Note: the PDK is modified. The flow below ran on ASAP7 with modified .lib files, in which the cells' delays, pin capacitances and power were randomly rescaled. The results are therefore not those of the original ASAP7. The other PDK files (.lef, .gds, wire RC) are unchanged.

===== config.mk =====
export PLATFORM = asap7
export DESIGN_NAME = fft_frame_sequencer
export DESIGN_NICKNAME = d
export VERILOG_FILES = /design/src/rtl/fft_frame_sequencer.sv
export SDC_FILE = /design/constraint.sdc
export NUM_CORES = 1
export LEC_CHECK = 0
export BUFFER_PORTS_ARGS = -buffer_cell BUFx2_ASAP7_75t_R
export CORE_UTILIZATION = 30
export CORNER = WC
export DETAILED_ROUTE_END_ITERATION = 8
export GPL_ROUTABILITY_DRIVEN = 0
export GPL_TIMING_DRIVEN = 0
export PLACE_DENSITY = 0.51
export SLEW_MARGIN = 20
export SYNTH_ARGS = -nofsm -noshare
export SYNTH_HDL_FRONTEND = slang
export SYNTH_SLANG_ARGS = --single-unit
export WC_NLDM_LIB_FILES = /design/modified/asap7sc7p5t_AO_RVT_SS_nldm_211120.lib /design/modified/asap7sc7p5t_INVBUF_RVT_SS_nldm_220122.lib /design/modified/asap7sc7p5t_OA_RVT_SS_nldm_211120.lib /design/modified/asap7sc7p5t_SIMPLE_RVT_SS_nldm_211120.lib /design/modified/asap7sc7p5t_SEQ_RVT_SS_nldm_220123.lib

===== constraint.sdc =====
# times in ps, capacitances in fF
create_clock -name clk -period 1500 [get_ports clk]
set_input_delay 75 -clock clk [delete_from_list [all_inputs] [get_ports clk]]
set_output_delay 75 -clock clk [all_outputs]
set_load 1 [all_outputs]

===== src/rtl/fft_frame_sequencer.sv =====
// Frame sequencer in front of the FFT pipeline: gates 4-lane sample words under start/stop/sync
// control and stamps each word with its in-frame index.
module fft_frame_sequencer #(
    parameter int unsigned BITWIDTH  = 7,
    parameter int unsigned FFT_POINT = 512
) (
    input  logic                  clk,
    input  logic                  rst,
    input  logic                  start,
    input  logic                  stop,
    input  logic                  sync_sel,
    input  logic                  ext_sync,
    input  logic                  din_valid,
    input  logic [15:0]           din0,
    input  logic [15:0]           din1,
    input  logic [15:0]           din2,
    input  logic [15:0]           din3,
    output logic                  en_sync_out,
    output logic [BITWIDTH+1:0]   cnt_sync_out,
    output logic [15:0]           dout0,
    output logic [15:0]           dout1,
    output logic [15:0]           dout2,
    output logic [15:0]           dout3,
    output logic                  busy,
    output logic [31:0]           frame_cnt,
    output logic                  gap_err
);

    localparam int unsigned IDX_W    = BITWIDTH + 2;
    localparam int unsigned SAMPLE_W = 16;
    localparam int unsigned FCNT_W   = 32;
    localparam logic [IDX_W-1:0] LAST_IDX = IDX_W'(FFT_POINT - 4);
    localparam logic [IDX_W-1:0] IDX_STEP = IDX_W'(4);

    typedef enum logic [1:0] {
        IDLE  = 2'd0,
        ARM   = 2'd1,
        RUN   = 2'd2,
        DRAIN = 2'd3
    } state_t;

    state_t               state_q, state_d;
    logic [IDX_W-1:0]     idx_q, idx_d;
    logic                 en_d;
    logic [IDX_W-1:0]     cnt_d;
    logic [SAMPLE_W-1:0]  dout0_d, dout1_d, dout2_d, dout3_d;
    logic [FCNT_W-1:0]    frame_d;
    logic                 gap_d;
    logic                 active;

    logic                 sync_s1, sync_s2, sync_s3, sync_rise;

    // ext_sync synchronizer and registered rising-edge detect
    always_ff @(posedge clk or negedge rst) begin
        if (!rst) begin
            sync_s1   <= 1'b0;
            sync_s2   <= 1'b0;
            sync_s3   <= 1'b0;
            sync_rise <= 1'b0;
        end else begin
            sync_s1   <= ext_sync;
            sync_s2   <= sync_s1;
            sync_s3   <= sync_s2;
            sync_rise <= sync_s2 & ~sync_s3;
        end
    end

    // Next-state, index and output-word computation
    always_comb begin
        state_d = state_q;
        idx_d   = idx_q;
        en_d    = 1'b0;
        cnt_d   = cnt_sync_out;
        dout0_d = dout0;
        dout1_d = dout1;
        dout2_d = dout2;
        dout3_d = dout3;
        frame_d = frame_cnt;
        gap_d   = gap_err;
        active  = 1'b0;

        case (state_q)
            IDLE: begin
                if (start && !stop) begin
                    state_d = ARM;
                    idx_d   = '0;
                    frame_d = '0;
                    gap_d   = 1'b0;
                end
            end
            ARM: begin
                if (stop)
                    state_d = IDLE;
                else if (!sync_sel || sync_rise)
                    state_d = RUN;
            end
            RUN: begin
                active = 1'b1;
                if (stop)
                    state_d = (idx_q == '0 && !din_valid) ? IDLE : DRAIN;
            end
            DRAIN: begin
                // Index 0 here means the stop edge itself closed the frame
                if (idx_q == '0) begin
                    state_d = IDLE;
                end else begin
                    active = 1'b1;
                    if (din_valid && idx_q == LAST_IDX)
                        state_d = IDLE;
                end
            end
            default: state_d = IDLE;
        endcase

        if (active) begin
            if (din_valid) begin
                en_d    = 1'b1;
                cnt_d   = idx_q;
                dout0_d = din0;
                dout1_d = din1;
                dout2_d = din2;
                dout3_d = din3;
                idx_d   = idx_q + IDX_STEP;
                if (idx_q == LAST_IDX && frame_cnt != '1)
                    frame_d = frame_cnt + FCNT_W'(1);
            end else if (idx_q != '0) begin
                gap_d = 1'b1;
            end
        end
    end

    always_ff @(posedge clk or negedge rst) begin
        if (!rst) begin
            state_q      <= IDLE;
            idx_q        <= '0;
            busy         <= 1'b0;
            en_sync_out  <= 1'b0;
            cnt_sync_out <= '0;
            dout0        <= '0;
            dout1        <= '0;
            dout2        <= '0;
            dout3        <= '0;
            frame_cnt    <= '0;
            gap_err      <= 1'b0;
        end else begin
            state_q      <= state_d;
            idx_q        <= idx_d;
            busy         <= (state_d != IDLE);
            en_sync_out  <= en_d;
            cnt_sync_out <= cnt_d;
            dout0        <= dout0_d;
            dout1        <= dout1_d;
            dout2        <= dout2_d;
            dout3        <= dout3_d;
            frame_cnt    <= frame_d;
            gap_err      <= gap_d;
        end
    end

endmodule


===== asap7_excerpts/config.mk =====
# Excerpt of asap7/config.mk
# A value set with ?= is a default, which the design's own settings replace.
export DONT_USE_CELLS          = *x1p*_ASAP7* *xp*_ASAP7*
export DONT_USE_CELLS          += SDF* ICG*
export IO_PLACER_H             ?= M4
export IO_PLACER_V             ?= M5
export MIN_ROUTING_LAYER       ?= M2
export MIN_CLK_ROUTING_LAYER   ?= M4
export MAX_ROUTING_LAYER       ?= M7

===== asap7_excerpts/tech.lef =====
# Excerpt of asap7/lef/asap7_tech_1x_201209.lef
LAYER M1
  TYPE ROUTING ;
  DIRECTION VERTICAL ;
  PITCH 0.036 ;
  WIDTH 0.018 ;
END M1
LAYER M2
  TYPE ROUTING ;
  DIRECTION HORIZONTAL ;
  WIDTH 0.018 ;
  PITCH 0.045 0.036 ;
END M2
LAYER M3
  TYPE ROUTING ;
  DIRECTION VERTICAL ;
  PITCH 0.036 ;
  WIDTH 0.018 ;
END M3
LAYER M4
  TYPE ROUTING ;
  DIRECTION HORIZONTAL ;
  PITCH 0.048 ;
  WIDTH 0.024 ;
END M4
LAYER M5
  TYPE ROUTING ;
  DIRECTION VERTICAL ;
  PITCH 0.048 ;
  WIDTH 0.024 ;
END M5
LAYER M6
  TYPE ROUTING ;
  DIRECTION HORIZONTAL ;
  PITCH 0.064 ;
  WIDTH 0.032 ;
END M6
LAYER M7
  TYPE ROUTING ;
  DIRECTION VERTICAL ;
  PITCH 0.064 ;
  WIDTH 0.032 ;
  TYPE ROUTING ;
  DIRECTION VERTICAL ;
END M7
# Excerpt of asap7/lef/asap7sc7p5t_28_R_1x_220121a.lef
SITE asap7sc7p5t
  CLASS CORE ;
  SIZE 0.054 BY 0.270 ;
END asap7sc7p5t

===== asap7_excerpts/setRC.tcl =====
# Excerpt of asap7/setRC.tcl
# Resistance in kohm and capacitance in fF, per um of wire. Final timing uses extracted values instead.
set_layer_rc -layer M2 -resistance 4.62311E-02 -capacitance 1.84542E-01
set_layer_rc -layer M3 -resistance 3.63251E-02 -capacitance 1.53955E-01
set_layer_rc -layer M4 -resistance 2.03083E-02 -capacitance 1.89434E-01
set_layer_rc -layer M5 -resistance 1.93005E-02 -capacitance 1.71593E-01
set_layer_rc -layer M6 -resistance 1.18619E-02 -capacitance 1.76146E-01
set_layer_rc -layer M7 -resistance 1.25311E-02 -capacitance 1.47030E-01
set_wire_rc -signal -resistance 3.23151E-02 -capacitance 1.73323E-01
set_wire_rc -clock -resistance 5.13971E-02 -capacitance 1.44549E-01

===== asap7_excerpts/modified/cells.lib =====
/* modified .lib (not the original values) */
/* Excerpt of the modified library that the flow read. Cells: for some kinds of gate, the type with
   the most instances after synthesis of the first run. Some cells of the worst setup path after
   synthesis of the first run are included. Some of that path's arcs have their delay table, with
   only the index points near the path's slews and loads. Of an arc's conditions, only those that
   set its delay on the path are kept. The other tables are samples, cut to their first index
   points. Units and nominal conditions, the same in each file, are given once. Other cells,
   attributes and tables are omitted. */
/* /design/modified/asap7sc7p5t_AO_RVT_SS_nldm_211120.lib (modified) */
library (asap7sc7p5t_AO_RVT_SS_nldm_211120) {
  delay_model : table_lookup;
  capacitive_load_unit (1,ff);
  leakage_power_unit : "1pW";
  time_unit : "1ps";
  voltage_unit : "1V";
  nom_voltage : 0.63;
  lu_table_template (delay_template_7x7_x1) {
    variable_1 : input_net_transition;
    variable_2 : total_output_net_capacitance;
  }
  power_lut_template (power_template_7x7_x1) {
    variable_1 : input_transition_time;
    variable_2 : total_output_net_capacitance;
  }
  cell (AO21x1_ASAP7_75t_R) {
    area : 0.08748;
    leakage_power () {
      value : 1372.19;
    }
    pin (Y) {
      direction : output;
      function : "(A1 * A2) + (B)";
      internal_power () {
        related_pin : "B";
        when : "(!A1 * !A2)";
        rise_power (power_template_7x7_x1) {
          index_1 ("5, 10, 20");
          index_2 ("0.72, 1.44, 2.88");
          values ( \
            "0.121374, 0.125356, 0.128399", \
            "0.117858, 0.121994, 0.125324", \
            "0.111394, 0.115053, 0.119197" \
          );
        }
      }
    }
    pin (A1) {
      direction : input;
      capacitance : 0.4682;
      rise_capacitance : 0.4682;
      fall_capacitance : 0.461425;
    }
    pin (A2) {
      direction : input;
      capacitance : 0.480709;
      rise_capacitance : 0.480493;
      fall_capacitance : 0.480709;
    }
    pin (B) {
      direction : input;
      capacitance : 0.481518;
      rise_capacitance : 0.47806;
      fall_capacitance : 0.481518;
    }
  }
  cell (AOI22x1_ASAP7_75t_R) {
    area : 0.1458;
    pin (Y) {
      direction : output;
      function : "(!A1 * !B1) + (!A1 * !B2) + (!A2 * !B1) + (!A2 * !B2)";
      timing () {
        related_pin : "B1";
        timing_sense : negative_unate;
        timing_type : combinational;
        when : "(!A1 * A2 * B2)";
        cell_rise (delay_template_7x7_x1) {
          index_1 ("40, 80, 160");
          index_2 ("0.72, 1.44, 2.88");
          values ( \
            "35.1576, 41.7447, 53.8225", \
            "43.4875, 51.4829, 65.953", \
            "54.2092, 64.7054, 82.3281" \
          );
        }
      }
    }
    pin (A1) {
      direction : input;
      capacitance : 0.898767;
      rise_capacitance : 0.898767;
      fall_capacitance : 0.886856;
    }
    pin (A2) {
      direction : input;
      capacitance : 1.0211;
      rise_capacitance : 1.0211;
      fall_capacitance : 1.02069;
    }
    pin (B1) {
      direction : input;
      capacitance : 0.820026;
      rise_capacitance : 0.820026;
      fall_capacitance : 0.817408;
    }
    pin (B2) {
      direction : input;
      capacitance : 0.944899;
      rise_capacitance : 0.936153;
      fall_capacitance : 0.944899;
    }
  }
}
/* /design/modified/asap7sc7p5t_INVBUF_RVT_SS_nldm_220122.lib (modified) */
library (asap7sc7p5t_INVBUF_RVT_SS_nldm_211120) {
  lu_table_template (delay_template_7x7_x1) {
    variable_1 : input_net_transition;
    variable_2 : total_output_net_capacitance;
  }
  cell (BUFx2_ASAP7_75t_R) {
    area : 0.0729;
    leakage_power () {
      value : 2168.78;
    }
    pin (Y) {
      direction : output;
      function : "A";
    }
    pin (A) {
      direction : input;
      capacitance : 0.369745;
      rise_capacitance : 0.369745;
      fall_capacitance : 0.369654;
    }
  }
  cell (BUFx3_ASAP7_75t_R) {
    area : 0.08748;
    pin (Y) {
      direction : output;
      function : "A";
      timing () {
        related_pin : "A";
        timing_sense : positive_unate;
        timing_type : combinational;
        cell_fall (delay_template_7x7_x1) {
          index_1 ("40, 80");
          index_2 ("2.88, 5.76, 11.52");
          values ( \
            "50.1001, 57.1376, 69.5334", \
            "63.6375, 70.9832, 83.6559" \
          );
        }
      }
    }
    pin (A) {
      direction : input;
      capacitance : 0.429026;
      rise_capacitance : 0.428989;
      fall_capacitance : 0.429026;
    }
  }
  cell (INVx1_ASAP7_75t_R) {
    area : 0.04374;
    leakage_power () {
      value : 516.225;
    }
    pin (Y) {
      direction : output;
      function : "!A";
      timing () {
        related_pin : "A";
        timing_sense : negative_unate;
        timing_type : combinational;
        cell_rise (delay_template_7x7_x1) {
          index_1 ("5, 10");
          index_2 ("0.72, 1.44, 2.88");
          values ( \
            "15.7983, 23.251, 37.9671", \
            "18.6117, 26.1159, 40.8488" \
          );
        }
      }
    }
    pin (A) {
      direction : input;
      capacitance : 0.578766;
      rise_capacitance : 0.578766;
      fall_capacitance : 0.578112;
    }
  }
}
/* /design/modified/asap7sc7p5t_OA_RVT_SS_nldm_211120.lib (modified) */
library (asap7sc7p5t_OA_RVT_SS_nldm_211120) {
  lu_table_template (delay_template_7x7_x1) {
    variable_1 : input_net_transition;
    variable_2 : total_output_net_capacitance;
  }
  cell (OA211x2_ASAP7_75t_R) {
    area : 0.11664;
    leakage_power () {
      value : 2895.69;
    }
    pin (Y) {
      direction : output;
      function : "(A1 * B * C) + (A2 * B * C)";
      timing () {
        related_pin : "A1";
        timing_sense : positive_unate;
        timing_type : combinational;
        cell_rise (delay_template_7x7_x1) {
          index_1 ("5, 10");
          index_2 ("1.44, 2.88, 5.76");
          values ( \
            "41.9956, 49.2378, 61.3607", \
            "43.5358, 50.7602, 62.8977" \
          );
        }
      }
    }
    pin (A1) {
      direction : input;
      capacitance : 0.429892;
      rise_capacitance : 0.427551;
      fall_capacitance : 0.429892;
    }
    pin (A2) {
      direction : input;
      capacitance : 0.457333;
      rise_capacitance : 0.457333;
      fall_capacitance : 0.456905;
    }
    pin (B) {
      direction : input;
      capacitance : 0.346695;
      rise_capacitance : 0.346695;
      fall_capacitance : 0.341938;
    }
    pin (C) {
      direction : input;
      capacitance : 0.356398;
      rise_capacitance : 0.356398;
      fall_capacitance : 0.349856;
    }
  }
}
/* /design/modified/asap7sc7p5t_SIMPLE_RVT_SS_nldm_211120.lib (modified) */
library (asap7sc7p5t_SIMPLE_RVT_SS_nldm_211120) {
  lu_table_template (delay_template_7x7_x1) {
    variable_1 : input_net_transition;
    variable_2 : total_output_net_capacitance;
  }
  power_lut_template (power_template_7x7_x1) {
    variable_1 : input_transition_time;
    variable_2 : total_output_net_capacitance;
  }
  cell (AND2x2_ASAP7_75t_R) {
    area : 0.08748;
    leakage_power () {
      value : 2484.31;
    }
    pin (Y) {
      direction : output;
      function : "(A * B)";
      timing () {
        related_pin : "A";
        timing_sense : positive_unate;
        timing_type : combinational;
        cell_rise (delay_template_7x7_x1) {
          index_1 ("5, 10");
          index_2 ("1.44, 2.88");
          values ( \
            "38.2477, 45.9167", \
            "40.1751, 47.8404" \
          );
        }
      }
      internal_power () {
        related_pin : "B";
        rise_power (power_template_7x7_x1) {
          index_1 ("5, 10, 20");
          index_2 ("1.44, 2.88, 5.76");
          values ( \
            "0.12774, 0.133306, 0.138249", \
            "0.126178, 0.131375, 0.136453", \
            "0.122911, 0.127725, 0.13252" \
          );
        }
      }
    }
    pin (A) {
      direction : input;
      capacitance : 0.465396;
      rise_capacitance : 0.465396;
      fall_capacitance : 0.45464;
    }
    pin (B) {
      direction : input;
      capacitance : 0.510004;
      rise_capacitance : 0.509484;
      fall_capacitance : 0.510004;
    }
  }
  cell (NAND2x1_ASAP7_75t_R) {
    area : 0.08748;
    leakage_power () {
      value : 917.91;
    }
    pin (Y) {
      direction : output;
      function : "(!A) + (!B)";
      timing () {
        related_pin : "A";
        timing_sense : negative_unate;
        timing_type : combinational;
        cell_rise (delay_template_7x7_x1) {
          index_1 ("5, 10, 20");
          index_2 ("0.72, 1.44, 2.88");
          values ( \
            "26.1164, 34.3976, 50.611", \
            "28.9851, 37.3374, 53.6181", \
            "35.1574, 43.459, 59.7402" \
          );
        }
      }
    }
    pin (A) {
      direction : input;
      capacitance : 0.684425;
      rise_capacitance : 0.684425;
      fall_capacitance : 0.660391;
    }
    pin (B) {
      direction : input;
      capacitance : 0.684089;
      rise_capacitance : 0.68402;
      fall_capacitance : 0.684089;
    }
  }
  cell (NOR2x1_ASAP7_75t_R) {
    area : 0.08748;
    leakage_power () {
      value : 1014.4;
    }
    pin (Y) {
      direction : output;
      function : "(!A * !B)";
      timing () {
        related_pin : "A";
        timing_sense : negative_unate;
        timing_type : combinational;
        cell_rise (delay_template_7x7_x1) {
          index_1 ("5, 10");
          index_2 ("0.72, 1.44");
          values ( \
            "15.897, 21.1981", \
            "17.7576, 23.098" \
          );
        }
      }
    }
    pin (A) {
      direction : input;
      capacitance : 0.799174;
      rise_capacitance : 0.776128;
      fall_capacitance : 0.799174;
    }
    pin (B) {
      direction : input;
      capacitance : 0.812306;
      rise_capacitance : 0.812306;
      fall_capacitance : 0.810841;
    }
  }
  cell (OR2x2_ASAP7_75t_R) {
    area : 0.08748;
    pin (Y) {
      direction : output;
      function : "(A) + (B)";
      timing () {
        related_pin : "B";
        timing_sense : positive_unate;
        timing_type : combinational;
        cell_fall (delay_template_7x7_x1) {
          index_1 ("80, 160");
          index_2 ("1.44, 2.88");
          values ( \
            "105.468, 115.885", \
            "130.579, 141.583" \
          );
        }
      }
    }
    pin (A) {
      direction : input;
      capacitance : 0.359506;
      rise_capacitance : 0.353129;
      fall_capacitance : 0.359506;
    }
    pin (B) {
      direction : input;
      capacitance : 0.369984;
      rise_capacitance : 0.369984;
      fall_capacitance : 0.369219;
    }
  }
  cell (OR3x1_ASAP7_75t_R) {
    area : 0.08748;
    leakage_power () {
      value : 829.201;
    }
    pin (Y) {
      direction : output;
      function : "(A) + (B) + (C)";
    }
    pin (A) {
      direction : input;
      capacitance : 0.417376;
      rise_capacitance : 0.417376;
      fall_capacitance : 0.416814;
    }
    pin (B) {
      direction : input;
      capacitance : 0.388286;
      rise_capacitance : 0.383275;
      fall_capacitance : 0.388286;
    }
    pin (C) {
      direction : input;
      capacitance : 0.388682;
      rise_capacitance : 0.381892;
      fall_capacitance : 0.388682;
    }
  }
  cell (OR4x1_ASAP7_75t_R) {
    area : 0.10206;
    pin (Y) {
      direction : output;
      function : "(A) + (B) + (C) + (D)";
      timing () {
        related_pin : "B";
        timing_sense : positive_unate;
        timing_type : combinational;
        cell_fall (delay_template_7x7_x1) {
          index_1 ("20, 40");
          index_2 ("0.72, 1.44");
          values ( \
            "107.993, 120.135", \
            "115.673, 127.792" \
          );
        }
      }
    }
    pin (A) {
      direction : input;
      capacitance : 0.421031;
      rise_capacitance : 0.421031;
      fall_capacitance : 0.418889;
    }
    pin (B) {
      direction : input;
      capacitance : 0.387509;
      rise_capacitance : 0.382646;
      fall_capacitance : 0.387509;
    }
    pin (C) {
      direction : input;
      capacitance : 0.384448;
      rise_capacitance : 0.37844;
      fall_capacitance : 0.384448;
    }
    pin (D) {
      direction : input;
      capacitance : 0.398959;
      rise_capacitance : 0.391621;
      fall_capacitance : 0.398959;
    }
  }
  cell (OR5x1_ASAP7_75t_R) {
    area : 0.11664;
    pin (Y) {
      direction : output;
      function : "(A) + (B) + (C) + (D) + (E)";
      timing () {
        related_pin : "B";
        timing_sense : positive_unate;
        timing_type : combinational;
        cell_fall (delay_template_7x7_x1) {
          index_1 ("20, 40");
          index_2 ("1.44, 2.88, 5.76");
          values ( \
            "140.459, 161.918, 196.675", \
            "147.525, 168.954, 203.662" \
          );
        }
      }
      timing () {
        related_pin : "D";
        timing_sense : positive_unate;
        timing_type : combinational;
        cell_fall (delay_template_7x7_x1) {
          index_1 ("80, 160");
          index_2 ("0.72, 1.44, 2.88, 5.76");
          values ( \
            "156.641, 170.245, 191.648, 226.316", \
            "171.008, 185.175, 207.667, 243.229" \
          );
        }
      }
    }
    pin (A) {
      direction : input;
      capacitance : 0.367124;
      rise_capacitance : 0.367124;
      fall_capacitance : 0.365542;
    }
    pin (B) {
      direction : input;
      capacitance : 0.330402;
      rise_capacitance : 0.325662;
      fall_capacitance : 0.330402;
    }
    pin (C) {
      direction : input;
      capacitance : 0.329227;
      rise_capacitance : 0.323058;
      fall_capacitance : 0.329227;
    }
    pin (D) {
      direction : input;
      capacitance : 0.3302;
      rise_capacitance : 0.322933;
      fall_capacitance : 0.3302;
    }
    pin (E) {
      direction : input;
      capacitance : 0.358469;
      rise_capacitance : 0.35045;
      fall_capacitance : 0.358469;
    }
  }
  cell (TIEHIx1_ASAP7_75t_R) {
    area : 0.04374;
    leakage_power () {
      value : 0.789964;
    }
    pin (H) {
      direction : output;
      function : "1";
    }
  }
}
/* /design/modified/asap7sc7p5t_SEQ_RVT_SS_nldm_220123.lib (modified) */
library (asap7sc7p5t_SEQ_RVT_SS_nldm_220123) {
  lu_table_template (delay_template_7x7) {
    variable_1 : input_net_transition;
    variable_2 : total_output_net_capacitance;
  }
  power_lut_template (passive_power_template_7x1) {
    variable_1 : input_transition_time;
  }
  cell (DFFASRHQNx1_ASAP7_75t_R) {
    area : 0.37908;
    leakage_power () {
      value : 2402.63;
    }
    pin (QN) {
      direction : output;
      function : "IQN";
      timing () {
        related_pin : "CLK";
        timing_sense : non_unate;
        timing_type : rising_edge;
        cell_fall (delay_template_7x7) {
          index_1 ("5, 10");
          index_2 ("0.72, 1.44, 2.88");
          values ( \
            "104.449, 116.608, 135.062", \
            "106.831, 119.017, 137.475" \
          );
        }
      }
    }
    pin (CLK) {
      direction : input;
      capacitance : 0.342846;
      rise_capacitance : 0.342846;
      fall_capacitance : 0.342383;
      internal_power () {
        when : "(!D * !RESETN * !SETN * !QN)";
        rise_power (passive_power_template_7x1) {
          index_1 ("5, 10");
          values ( \
            "0.186796, 0.185412" \
          );
        }
      }
    }
    pin (D) {
      direction : input;
      capacitance : 0.416971;
      rise_capacitance : 0.416971;
      fall_capacitance : 0.412137;
    }
    pin (RESETN) {
      direction : input;
      capacitance : 0.55618;
      rise_capacitance : 0.55618;
      fall_capacitance : 0.553842;
    }
    pin (SETN) {
      direction : input;
      capacitance : 0.810864;
      rise_capacitance : 0.810864;
      fall_capacitance : 0.810461;
    }
    ff (IQN,IQNN) {
      clear : "!SETN";
      clocked_on : "CLK";
      next_state : "!D";
      preset : "!RESETN";
    }
  }
}

Results with the modified .lib:
### Use of the excerpt's cells after synthesis of the first run

Instances and area
* INVx1: count 131, area of all instances 5.730 µm²
* DFFASRHQNx1: count 123, area of all instances 46.627 µm²
* AO21x1: count 81, area of all instances 7.086 µm²
* AND2x2: count 71, area of all instances 6.211 µm²
* BUFx2: count 44, area of all instances 3.208 µm²
* OR3x1: count 35, area of all instances 3.062 µm²
* OA211x2: count 16, area of all instances 1.866 µm²
* NOR2x1: count 16, area of all instances 1.400 µm²
* OR4x1: count 13, area of all instances 1.327 µm²
* OR2x2: count 12, area of all instances 1.050 µm²
* OR5x1: count 11, area of all instances 1.283 µm²
* NAND2x1: count 10, area of all instances 0.875 µm²
* AOI22x1: count 8, area of all instances 1.166 µm²
* BUFx3: count 4, area of all instances 0.350 µm²
* TIEHIx1: count 1, area of all instances 0.044 µm²
* types not in the excerpt (17): count 86, area of all instances 11.285 µm²
* all cells: count 662, area of all instances 92.568 µm²

### Cell delays on the worst setup path before layout of the first run

OpenSTA, ideal clock, no wires.

* path kind: flip-flop to flip-flop
* clock arrival at the launching flip-flop: 0.0 ps

Arc by arc
* DFFASRHQNx1: timing arc CLK->QN, transitions rise->fall, input slew 0.0 ps, load capacitance 0.43 fF, arc delay 97.2 ps
* BUFx3: timing arc A->Y, transitions fall->fall, input slew 40.4 ps, load capacitance 3.92 fF, arc delay 52.8 ps
* OR5x1: timing arc B->Y, transitions fall->fall, input slew 26.1 ps, load capacitance 2.33 fF, arc delay 155.9 ps
* OR5x1: timing arc D->Y, transitions fall->fall, input slew 84.3 ps, load capacitance 2.52 fF, arc delay 187.2 ps
* OR2x2: timing arc B->Y, transitions fall->fall, input slew 87.9 ps, load capacitance 1.65 fF, arc delay 109.4 ps
* BUFx3: timing arc A->Y, transitions fall->fall, input slew 40.8 ps, load capacitance 4.01 fF, arc delay 53.1 ps
* OR4x1: timing arc B->Y, transitions fall->fall, input slew 26.5 ps, load capacitance 0.82 fF, arc delay 112.1 ps
* AOI22x1: timing arc B1->Y, transitions fall->rise, input slew 47.8 ps, load capacitance 0.42 fF, arc delay 33.9 ps

* arrival time: 801.7 ps
* data required time: 1445.4 ps
* slack: 643.7 ps

Results with the modified .lib:
==> results of run 1 <==
[area by class of cell]
cell class | instances | area share
clock buffers | 21 | 0.0337
inverters | 131 | 0.0457
well taps | 128 | 0.0298
multi-input cells | 356 | 0.287
tie cells | 123 | 0.0429
repair buffers | 248 | 0.149
clock inverters | 10 | 0.00651
plain buffers | 51 | 0.0337
flip-flops and latches | 123 | 0.372
[power breakdown]
| group | leakage, nW | internal [mW] | total (mW) | switching [mW] |
|---|---|---|---|---|
| logic | 1040 | 0.0675 | 0.120 | 0.0515 |
| registers | 158 | 0.0876 | 0.0959 | 0.00822 |
| clock network | 110 | 0.0525 | 0.0814 | 0.0288 |
[registers in the layout, summed over array words and instances, names as in the netlist]
name          flops
busy              1
cnt_sync_out      9
dout0            16
dout1            16
dout2            16
dout3            16
en_sync_out       1
frame_cnt        32
gap_err           1
idx_q             9
state_q           2
sync_rise         1
sync_s1           1
sync_s2           1
sync_s3           1
[synth_stat cells]
master | count | area share
AND2x2_ASAP7_75t_R | 71 | 0.067
AND3x1_ASAP7_75t_R | 6 | 0.0057
AND4x1_ASAP7_75t_R | 21 | 0.023
AND5x1_ASAP7_75t_R | 3 | 0.0038
AO211x2_ASAP7_75t_R | 1 | 0.0025
AO21x1_ASAP7_75t_R | 81 | 0.077
AO221x1_ASAP7_75t_R | 10 | 0.016
AO31x2_ASAP7_75t_R | 3 | 0.0076
AO32x1_ASAP7_75t_R | 3 | 0.0038
AOI211x1_ASAP7_75t_R | 1 | 0.0019
AOI21x1_ASAP7_75t_R | 3 | 0.0038
AOI22x1_ASAP7_75t_R | 8 | 0.013
BUFx12f_ASAP7_75t_R | 2 | 0.0057
BUFx2_ASAP7_75t_R | 44 | 0.035
BUFx3_ASAP7_75t_R | 4 | 0.0038
BUFx6f_ASAP7_75t_R | 1 | 0.0016
DFFASRHQNx1_ASAP7_75t_R | 123 | 0.50
INVx1_ASAP7_75t_R | 131 | 0.062
NAND2x1_ASAP7_75t_R | 10 | 0.0095
NAND3x1_ASAP7_75t_R | 2 | 0.0035
NOR2x1_ASAP7_75t_R | 16 | 0.015
NOR3x1_ASAP7_75t_R | 5 | 0.0087
OA211x2_ASAP7_75t_R | 16 | 0.020
OA21x2_ASAP7_75t_R | 11 | 0.012
OA22x2_ASAP7_75t_R | 5 | 0.0079
OA31x2_ASAP7_75t_R | 3 | 0.0071
OAI21x1_ASAP7_75t_R | 6 | 0.0076
OR2x2_ASAP7_75t_R | 12 | 0.011
OR3x1_ASAP7_75t_R | 35 | 0.033
OR4x1_ASAP7_75t_R | 13 | 0.014
OR5x1_ASAP7_75t_R | 11 | 0.014
TIEHIx1_ASAP7_75t_R | 1 | 0.00047
[layer usage]
metal  share of wire  vias up  track usage  wire length, um
M7                 0        -            0                0
M6                 0        0            0                0
M5             0.051        0       0.0276              120
M4             0.085      126       0.0280              200
M3              0.46      413        0.141             1090
M2              0.40     4037        0.173              953
M1                 -     2840            -                -
[logic make-up after synthesis]
kind of cell / count (synthesis)
compound gates: 151
buf+inv: 182
flops: 123
other cells: 1
simple gates: 205
[stage by stage]
| stage | power (mW) | hold slack [ps] |
|---|---|---|
| after CTS | 0.300 | 0.125 |
| after global placement | 0.215 | 83.0 |
| after global routing | 0.311 | 5.61 |
| after floorplan | 0.173 | 38.3 |
| final | 0.297 | 11.6 |
| after detailed placement | 0.216 | 83.0 |
[final timing paths]
path / startpoint / to / slack [ps] / cells past startpoint
hold reg to reg: sync_s1 / sync_s2 / 98 / 1
setup reg to reg: frame_cnt[1] / frame_cnt[30] / 526 / 8
min in group clk: ext_sync / sync_s1 / 27 / 4
max in group asynchronous: rst / dout2[11] / 1369 / 5
setup / recovery: frame_cnt[1] / frame_cnt[30] / 526 / 8
hold / removal: rst / frame_cnt[25] / 12 / 4
[repair_timing]
item	4_1_cts	5_1_grt
endpoints found under the hold margin	114	26
hold buffers	42	26
setup buffers	0	0
[worst max-delay path, cell delays in order (launching register included)]
cell and delay [ps]:
DFFASRHQNx1_ASAP7_75t_R 145, OR5x1_ASAP7_75t_R 153, BUFx2_ASAP7_75t_R 68, OR3x1_ASAP7_75t_R 136, BUFx2_ASAP7_75t_R 93, NOR2x1_ASAP7_75t_R 76
AO21x1_ASAP7_75t_R 98, BUFx2_ASAP7_75t_R 96, OA31x2_ASAP7_75t_R 66
[cells in the final DEF (no fill, tap or decap), types with 4 or more instances in the layout]
cell / n
AND2x2_ASAP7_75t_R: 71
AND3x1_ASAP7_75t_R: 6
AND4x1_ASAP7_75t_R: 21
AO21x1_ASAP7_75t_R: 81
AO221x1_ASAP7_75t_R: 10
AOI22x1_ASAP7_75t_R: 8
BUFx10_ASAP7_75t_R: 16
BUFx12f_ASAP7_75t_R: 5
BUFx2_ASAP7_75t_R: 290
BUFx3_ASAP7_75t_R: 4
DFFASRHQNx1_ASAP7_75t_R: 123
INVx1_ASAP7_75t_R: 131
INVx4_ASAP7_75t_R: 6
NAND2x1_ASAP7_75t_R: 10
NOR2x1_ASAP7_75t_R: 16
NOR3x1_ASAP7_75t_R: 5
OA211x2_ASAP7_75t_R: 16
OA21x2_ASAP7_75t_R: 11
OA22x2_ASAP7_75t_R: 5
OAI21x1_ASAP7_75t_R: 6
OR2x2_ASAP7_75t_R: 12
OR3x1_ASAP7_75t_R: 35
OR4x1_ASAP7_75t_R: 13
OR5x1_ASAP7_75t_R: 11
TIEHIx1_ASAP7_75t_R: 123
==> results.rst, run 1 <==
.. list-table::
   :header-rows: 1

   * - Metric
     - Value
   * - Post-synth design cell area
     - about 90 um^2
   * - I/O Buffers
     - between 150 and 200
   * - Post-DRT Antenna Nets
     - 0
   * - Clock slew seen by the registers of the worst setup and hold paths
     - approximately 25 ps
   * - Maximum number of pins on one net before global-route repair
     - 54
   * - Pre-CTS setup slack
     - ~540 ps
   * - Worst-case headroom to the max-slew limit
     - 0.387
   * - Data required time of the critical path
     - about 1600 ps
   * - Synth warn
     - 1
   * - Worst setup slack after layout
     - approximately 530 ps
   * - Total of fill cells in the finished design
     - 1619
   * - Number of antenna repair diodes
     - 0
   * - Root buffer cell
     - BUFx4_ASAP7_75t_R
   * - F_max
     - a little over 1 GHz
   * - Basic-gate share of the synthesized area counting and, or, nand and nor cells
     - 0.209
   * - Category of the most critical setup path
     - reg -> reg
   * - Xor and xnor area share after synthesis
     - 0
   * - Number of vias after detailed routing
     - 7416
   * - Largest family of logic cells by synthesized area
     - simple AND/OR/NAND/NOR gates
   * - Initial DRC count
     - ~220
   * - Slew of the pin with the lowest slew margin
     - 196 ps
   * - Synthesized area per cell
     - ~0.14 um^2
   * - Placed cell area
     - roughly 120 um^2
   * - Clock sink total
     - around 120
   * - Fin. Hold Viols
     - 0
   * - Clock Tree Buf Depth
     - 2
   * - Unrepaired setup endpoints after global routing
     - false
   * - DP Cell Count
     - approximately 1100
   * - Area of all sequential standard cells
     - 46.6 um^2
   * - Max Transition Viols Final
     - 0
   * - Clock insertion delay at the later pin of the skew report
     - 143 ps
   * - Detailed-route wire length per cell
     - a little under 2 um
   * - Routed WL
     - between 2 and 2.5 mm
   * - Fraction of the cycle the final worst path needs
     - 0.649
   * - Post-layout net count
     - between 1000 and 1500
   * - Portion of the post-synthesis area used by sequential elements
     - 0.504
   * - Final setup skew
     - 8.44 ps
   * - TritonCTS clock tree
     - done
   * - Post-route core utilization
     - 0.415
   * - Layout Cell Area excl Fill
     - 125 um^2
   * - Maximum vdd ir drop
     - between 0.7 and 0.8 mV
   * - Non-filler instance count after layout
     - 1191
   * - Minimum clock period
     - slightly below 1000 ps
   * - Number of cells upsized or downsized after cts
     - 0
   * - Rows
     - 64
   * - Wire length of the first global-routing pass
     - between 3 and 4 mm
   * - Number of DRC violations after detailed routing
     - 0
   * - Core region area
     - 302 um^2
   * - Hpwl dp
     - 1.71 mm
   * - Highest net fanout along the worst path
     - 10
   * - Number of levels the H-tree was split into
     - 4
   * - Detailed Routing Iterations Pass 1
     - 4
   * - Number of distinct library cells after synthesis
     - 32
   * - Die extent in x
     - about 20 um
   * - Power per Cell Area
     - 2370 nW/um^2
   * - Number of global-route vias before repair
     - just under 7000
   * - Overflow after GRT
     - 0
   * - I/O pin total
     - 179
   * - Multi-input combinational cell area
     - 35.9 um^2
   * - Worst min path class
     - in -> async
   * - Synth-to-Final Area Change
     - 35.4%
   * - Post-Syn Instances
     - about 660
   * - Die Outline Area
     - roughly 380 um^2
   * - Area share of fa/ha/maj cells after synthesis
     - 0
   * - Synth Register Bits
     - roughly 120
   * - Max-cap viol count
     - 0
   * - Status
     - complete, no violations
   * - CP Launch Type
     - register
   * - Per-cell via count in the routed design
     - ~6.2
   * - Setup-violating endpoint count in the final report
     - 0
   * - Global-route total usage across every layer
     - 0.0750
   * - Starting utilization of the core area
     - 0.306
   * - Compound-Gate Fraction of Synth Area
     - 0.179
   * - Type of destination of the critical path
     - register
   * - Critical path data arrival time
     - 1077 ps
   * - Layout cell share with drive strength beyond 1
     - 0.425
   * - Number of buffers added by the clock tree synthesis step
     - 17
   * - Pleak
     - about 1300 nW
   * - Final setup TNS
     - 0 ps
   * - Die Ht
     - 19.6 um
No activity file was read; power rests on OpenSTA's default activity.
==> inputs of run 2 (changes only) <==
--- a/config.mk
+++ b/config.mk
@@ -5,13 +5,14 @@
 export SDC_FILE = /design/constraint.sdc
 export NUM_CORES = 1
 export LEC_CHECK = 0
+export ABC_AREA = 1
 export BUFFER_PORTS_ARGS = -buffer_cell BUFx2_ASAP7_75t_R
 export CORE_UTILIZATION = 30
 export CORNER = WC
 export DETAILED_ROUTE_END_ITERATION = 8
 export GPL_ROUTABILITY_DRIVEN = 0
 export GPL_TIMING_DRIVEN = 0
-export PLACE_DENSITY = 0.51
+export PLACE_DENSITY = 0.53
 export SLEW_MARGIN = 20
 export SYNTH_ARGS = -nofsm -noshare
 export SYNTH_HDL_FRONTEND = slang
==> constraint.sdc (replaced) <==
# times in ps, capacitances in fF
create_clock -name clk -period 820 [get_ports clk]
set_input_delay 41 -clock clk [delete_from_list [all_inputs] [get_ports clk]]
set_output_delay 41 -clock clk [all_outputs]
set_load 1 [all_outputs]
Results with the modified .lib:
==> run 2 against run 1 <==
Cell area is 12% higher. Global-route usage is 0.51 points lower. Non-clock buffer count is 139 higher. Clock power is 68% higher. Combinational power is 140% higher. Critical endpoint is now frame_cnt[7]. Synthesized area is 6.0% higher. Highest routed layer unchanged. Power is 100% higher. Core utilization is 2.3 points higher.
==> results.rst, run 2 <==
.. list-table::
   :header-rows: 1

   * - Metric
     - Value
   * - Type of destination of the critical path
     - register
   * - Die extent in x
     - 20.1 um
   * - Per-cell via count in the routed design
     - around 5.5
   * - Worst reg2reg endpoint
     - frame_cnt[7]
   * - Worst min path class
     - in -> reg
   * - List of most frequent post-synthesis cells
     - INVx1_ASAP7_75t_R (145), NOR2x1_ASAP7_75t_R (140), DFFASRHQNx1_ASAP7_75t_R (123)
   * - TritonCTS clock tree
     - done
   * - Async S/R FF share, synth
     - 1.00
   * - Number of antenna repair diodes
     - 0
   * - Number of distinct library cells after synthesis
     - 32
   * - Die Ht
     - about 20 um
   * - Top reg by flops
     - frame_cnt
   * - Post-synth design cell area
     - roughly 98 um^2
   * - Fraction of the cycle the final worst path needs
     - 0.876
   * - Critical path data arrival time
     - 815 ps
   * - Portion of the post-synthesis area used by sequential elements
     - 0.475
   * - F_max
     - approximately 1.4 GHz
   * - Synth-to-Final Area Change
     - 43.2%
   * - Post-DRT Antenna Nets
     - 0
   * - Root buffer cell
     - BUFx4_ASAP7_75t_R
   * - Synth warn
     - 1
   * - CP Launch Type
     - register
   * - Detailed-route wire length per cell
     - ~1.6 um
   * - Worst-case headroom to the max-slew limit
     - 0.390
   * - Wire length of the first global-routing pass
     - roughly 3.6 mm
   * - Number of buffers added by the clock tree synthesis step
     - 17
   * - Post-synth top area cell
     - DFFASRHQNx1_ASAP7_75t_R
   * - Number of cells on the worst reg-to-reg path
     - 9
   * - Maximum vdd ir drop
     - ~1.2 mV
   * - Initial DRC count
     - 89
   * - Basic-gate share of the synthesized area counting and, or, nand and nor cells
     - 0.221
   * - I/O pin total
     - roughly 180
   * - Power per Cell Area
     - approximately 4300 nW/um^2
   * - Slew of the pin with the lowest slew margin
     - ~200 ps
   * - Pleak
     - roughly 1500 nW
   * - Highest net fanout along the worst path
     - 10
   * - I/O Buffers
     - between 150 and 200
   * - Cell types occupying the most area after synthesis
     - DFFASRHQNx1_ASAP7_75t_R (48%), NOR2x1_ASAP7_75t_R (12%), AO21x1_ASAP7_75t_R (6.6%)
   * - Area share of fa/ha/maj cells after synthesis
     - 0
   * - Starting utilization of the core area
     - 0.305
   * - Layout cell share with drive strength beyond 1
     - 0.418
   * - Max Transition Viols Final
     - 0
   * - Number of DRC violations after detailed routing
     - 0
   * - Final setup TNS
     - 0 ps
   * - Core region area
     - 321 um^2
   * - Number of vias after detailed routing
     - between 7000 and 8000
   * - Compound-Gate Fraction of Synth Area
     - 0.151
   * - Status
     - complete, no violations
   * - Xor and xnor area share after synthesis
     - 0.0278
   * - Die Outline Area
     - between 400 and 500 um^2
   * - Data required time of the critical path
     - between 900 and 1000 ps
   * - Endpoint of the worst setup timing path
     - frame_cnt[7]
   * - Hpwl dp
     - approximately 1.7 mm
   * - Overflow after GRT
     - 0
   * - Synthesized area per cell
     - ~0.14 um^2
   * - Final setup skew
     - 8.50 ps
   * - Slowest Stage Delay on Critical Path
     - between 150 and 200 ps
   * - Clock Tree Buf Depth
     - 2
   * - Top-area cell type share of the netlist area
     - 0.475
   * - Flip-flop count of the largest register after layout
     - 32
   * - Critical Path Start
     - frame_cnt[1]
   * - Most frequent cells in the layout
     - BUFx2_ASAP7_75t_R (411), INVx1_ASAP7_75t_R (145), NOR2x1_ASAP7_75t_R (140)
   * - Routed WL
     - about 2.2 mm
   * - Minimum clock period
     - ~720 ps
   * - Post-route core utilization
     - 0.437
   * - Setup-violating endpoint count in the final report
     - 0
   * - Dominant cell by count in the synthesized netlist
     - INVx1_ASAP7_75t_R
   * - Largest family of logic cells by synthesized area
     - simple AND/OR/NAND/NOR gates
   * - Clock slew seen by the registers of the worst setup and hold paths
     - about 25 ps
   * - Length of routed M4 wiring
     - 204 um
   * - Rows
     - 66
   * - Maximum number of pins on one net before global-route repair
     - 53
   * - Synth Register Bits
     - approximately 120
   * - Unrepaired setup endpoints after global routing
     - false
   * - Worst-case register-to-register setup slack
     - between 100 and 150 ps
   * - Main synth FF type
     - DFFASRHQNx1_ASAP7_75t_R
   * - Max-cap viol count
     - 0
   * - Post-layout net count
     - 1308
   * - Clock sink total
     - 123
   * - Category of the most critical setup path
     - reg -> reg
   * - M2 Routed Length
     - 933 um
   * - Fin. Hold Viols
     - 0
   * - Crit-path cells
     - NOR2x2, NAND2x2, NOR2x2, NAND2x2, OAI21x1, NOR2x2, INVx8, BUFx12f, OAI22x1
   * - Total of fill cells in the finished design
     - around 1800
   * - Post-Syn Instances
     - roughly 710
   * - Startpoint of the lowest-slack register-to-register path
     - frame_cnt[1]
   * - Cell seen most often among critical-path stages
     - NOR2x2_ASAP7_75t_R
   * - M3 wire length
     - between 1 and 1.5 mm
   * - Detailed Routing Iterations Pass 1
     - 4
   * - Global-route total usage across every layer
     - 0.0698
   * - Most common cell after layout, fill and taps aside
     - BUFx2_ASAP7_75t_R
   * - Clock insertion delay at the later pin of the skew report
     - about 140 ps
   * - CP max-delay cell
     - DFFASRHQNx1_ASAP7_75t_R
   * - Number of levels the H-tree was split into
     - 4
   * - Number of global-route vias before repair
     - between 7000 and 8000
==> run 2: cell types whose count changed after synthesis, moves of 11 or more <==
cell                 previous run  this run
NOR2x1_ASAP7_75t_R             16       140
AND2x2_ASAP7_75t_R             71        15
OR3x1_ASAP7_75t_R              35         1
NAND2x1_ASAP7_75t_R            10        36
OAI21x1_ASAP7_75t_R             6        31
OAI22x1_ASAP7_75t_R             0        20
AND4x1_ASAP7_75t_R             21         2
OA211x2_ASAP7_75t_R            16         0
XOR2x2_ASAP7_75t_R              0        16
BUFx2_ASAP7_75t_R              44        30
INVx1_ASAP7_75t_R             131       145
OR4x1_ASAP7_75t_R              13         0
OR5x1_ASAP7_75t_R              11         0
==> run 2: cell families after synthesis <==
kind of cell / after synthesis
buffers and inverters: 203
DFF: 123
xor gates and xnor gates: 17
other: 1
and+or+nand+nor: 228
AOI/OAI and AO/OA: 141
==> run 2: worst max-delay path, delay by kind of cell (launching register included) <==
family / cells / cell delay, ps
simple gates: 5 / 325
flops: 1 / 153
buf+inv: 2 / 116
compound gates: 2 / 73
==> run 2: worst min-delay path by stage <==
stage / startpoint / endpoint / cells past startpoint
after floorplan: rst / busy / 0
after global placement: ext_sync / sync_s1 / 1
after detailed placement: ext_sync / sync_s1 / 1
after CTS: din2[12] / dout2[12] / 4
after global routing: din2[12] / dout2[12] / 4
final: din2[12] / dout2[12] / 4
==> run 2: layer usage <==
layer,GRT usage,vias up,share of wire
M1,-,3065,-
M2,0.154,4088,0.41
M3,0.136,315,0.46
M4,0.0350,86,0.091
M5,0.0180,0,0.031
M6,0,0,0
M7,0,-,0
==> run 2: what timing repair did <==
item,CTS,global route
setup buffers,0,0
endpoints found under the hold margin,189,0
hold buffers,203,0
==> run 2: final cells by class <==
cell class | instances | area [um^2] | area share
Buffer | 55 | 5.60 | 0.0398
Clock buffer | 23 | 3.98 | 0.0283
Clock inverter | 9 | 0.656 | 0.00467
Inverter | 148 | 6.62 | 0.0471
Multi-Input combinational cell | 386 | 39.3 | 0.279
Sequential cell | 123 | 46.6 | 0.332
Tap cell | 132 | 3.85 | 0.0274
Tie cell | 123 | 5.38 | 0.0383
Timing Repair Buffer | 383 | 28.6 | 0.203
==> run 2: stage by stage <==
step           hold slack (ps)  worst slack [ps]  power, mW  cells  area, um^2
5_1_grt                 0.0498              63.0      0.638   1382         141
3_5_place_dp              49.1              95.9      0.422   1147         121
6_report                  6.72               102      0.609   1382         141
2_1_floorplan             4.28               175      0.344    835         103
3_3_place_gp              48.8              98.7      0.421   1145         120
4_1_cts                  0.497              96.8      0.615   1382         141
==> run 2: power breakdown <==
| part | total [mW] | leakage (nW) | internal, mW | switching (mW) |
|---|---|---|---|---|
| Sequential | 0.189 | 157 | 0.162 | 0.0278 |
| Combinational | 0.283 | 1240 | 0.176 | 0.106 |
| Clock | 0.137 | 97.8 | 0.0874 | 0.0495 |
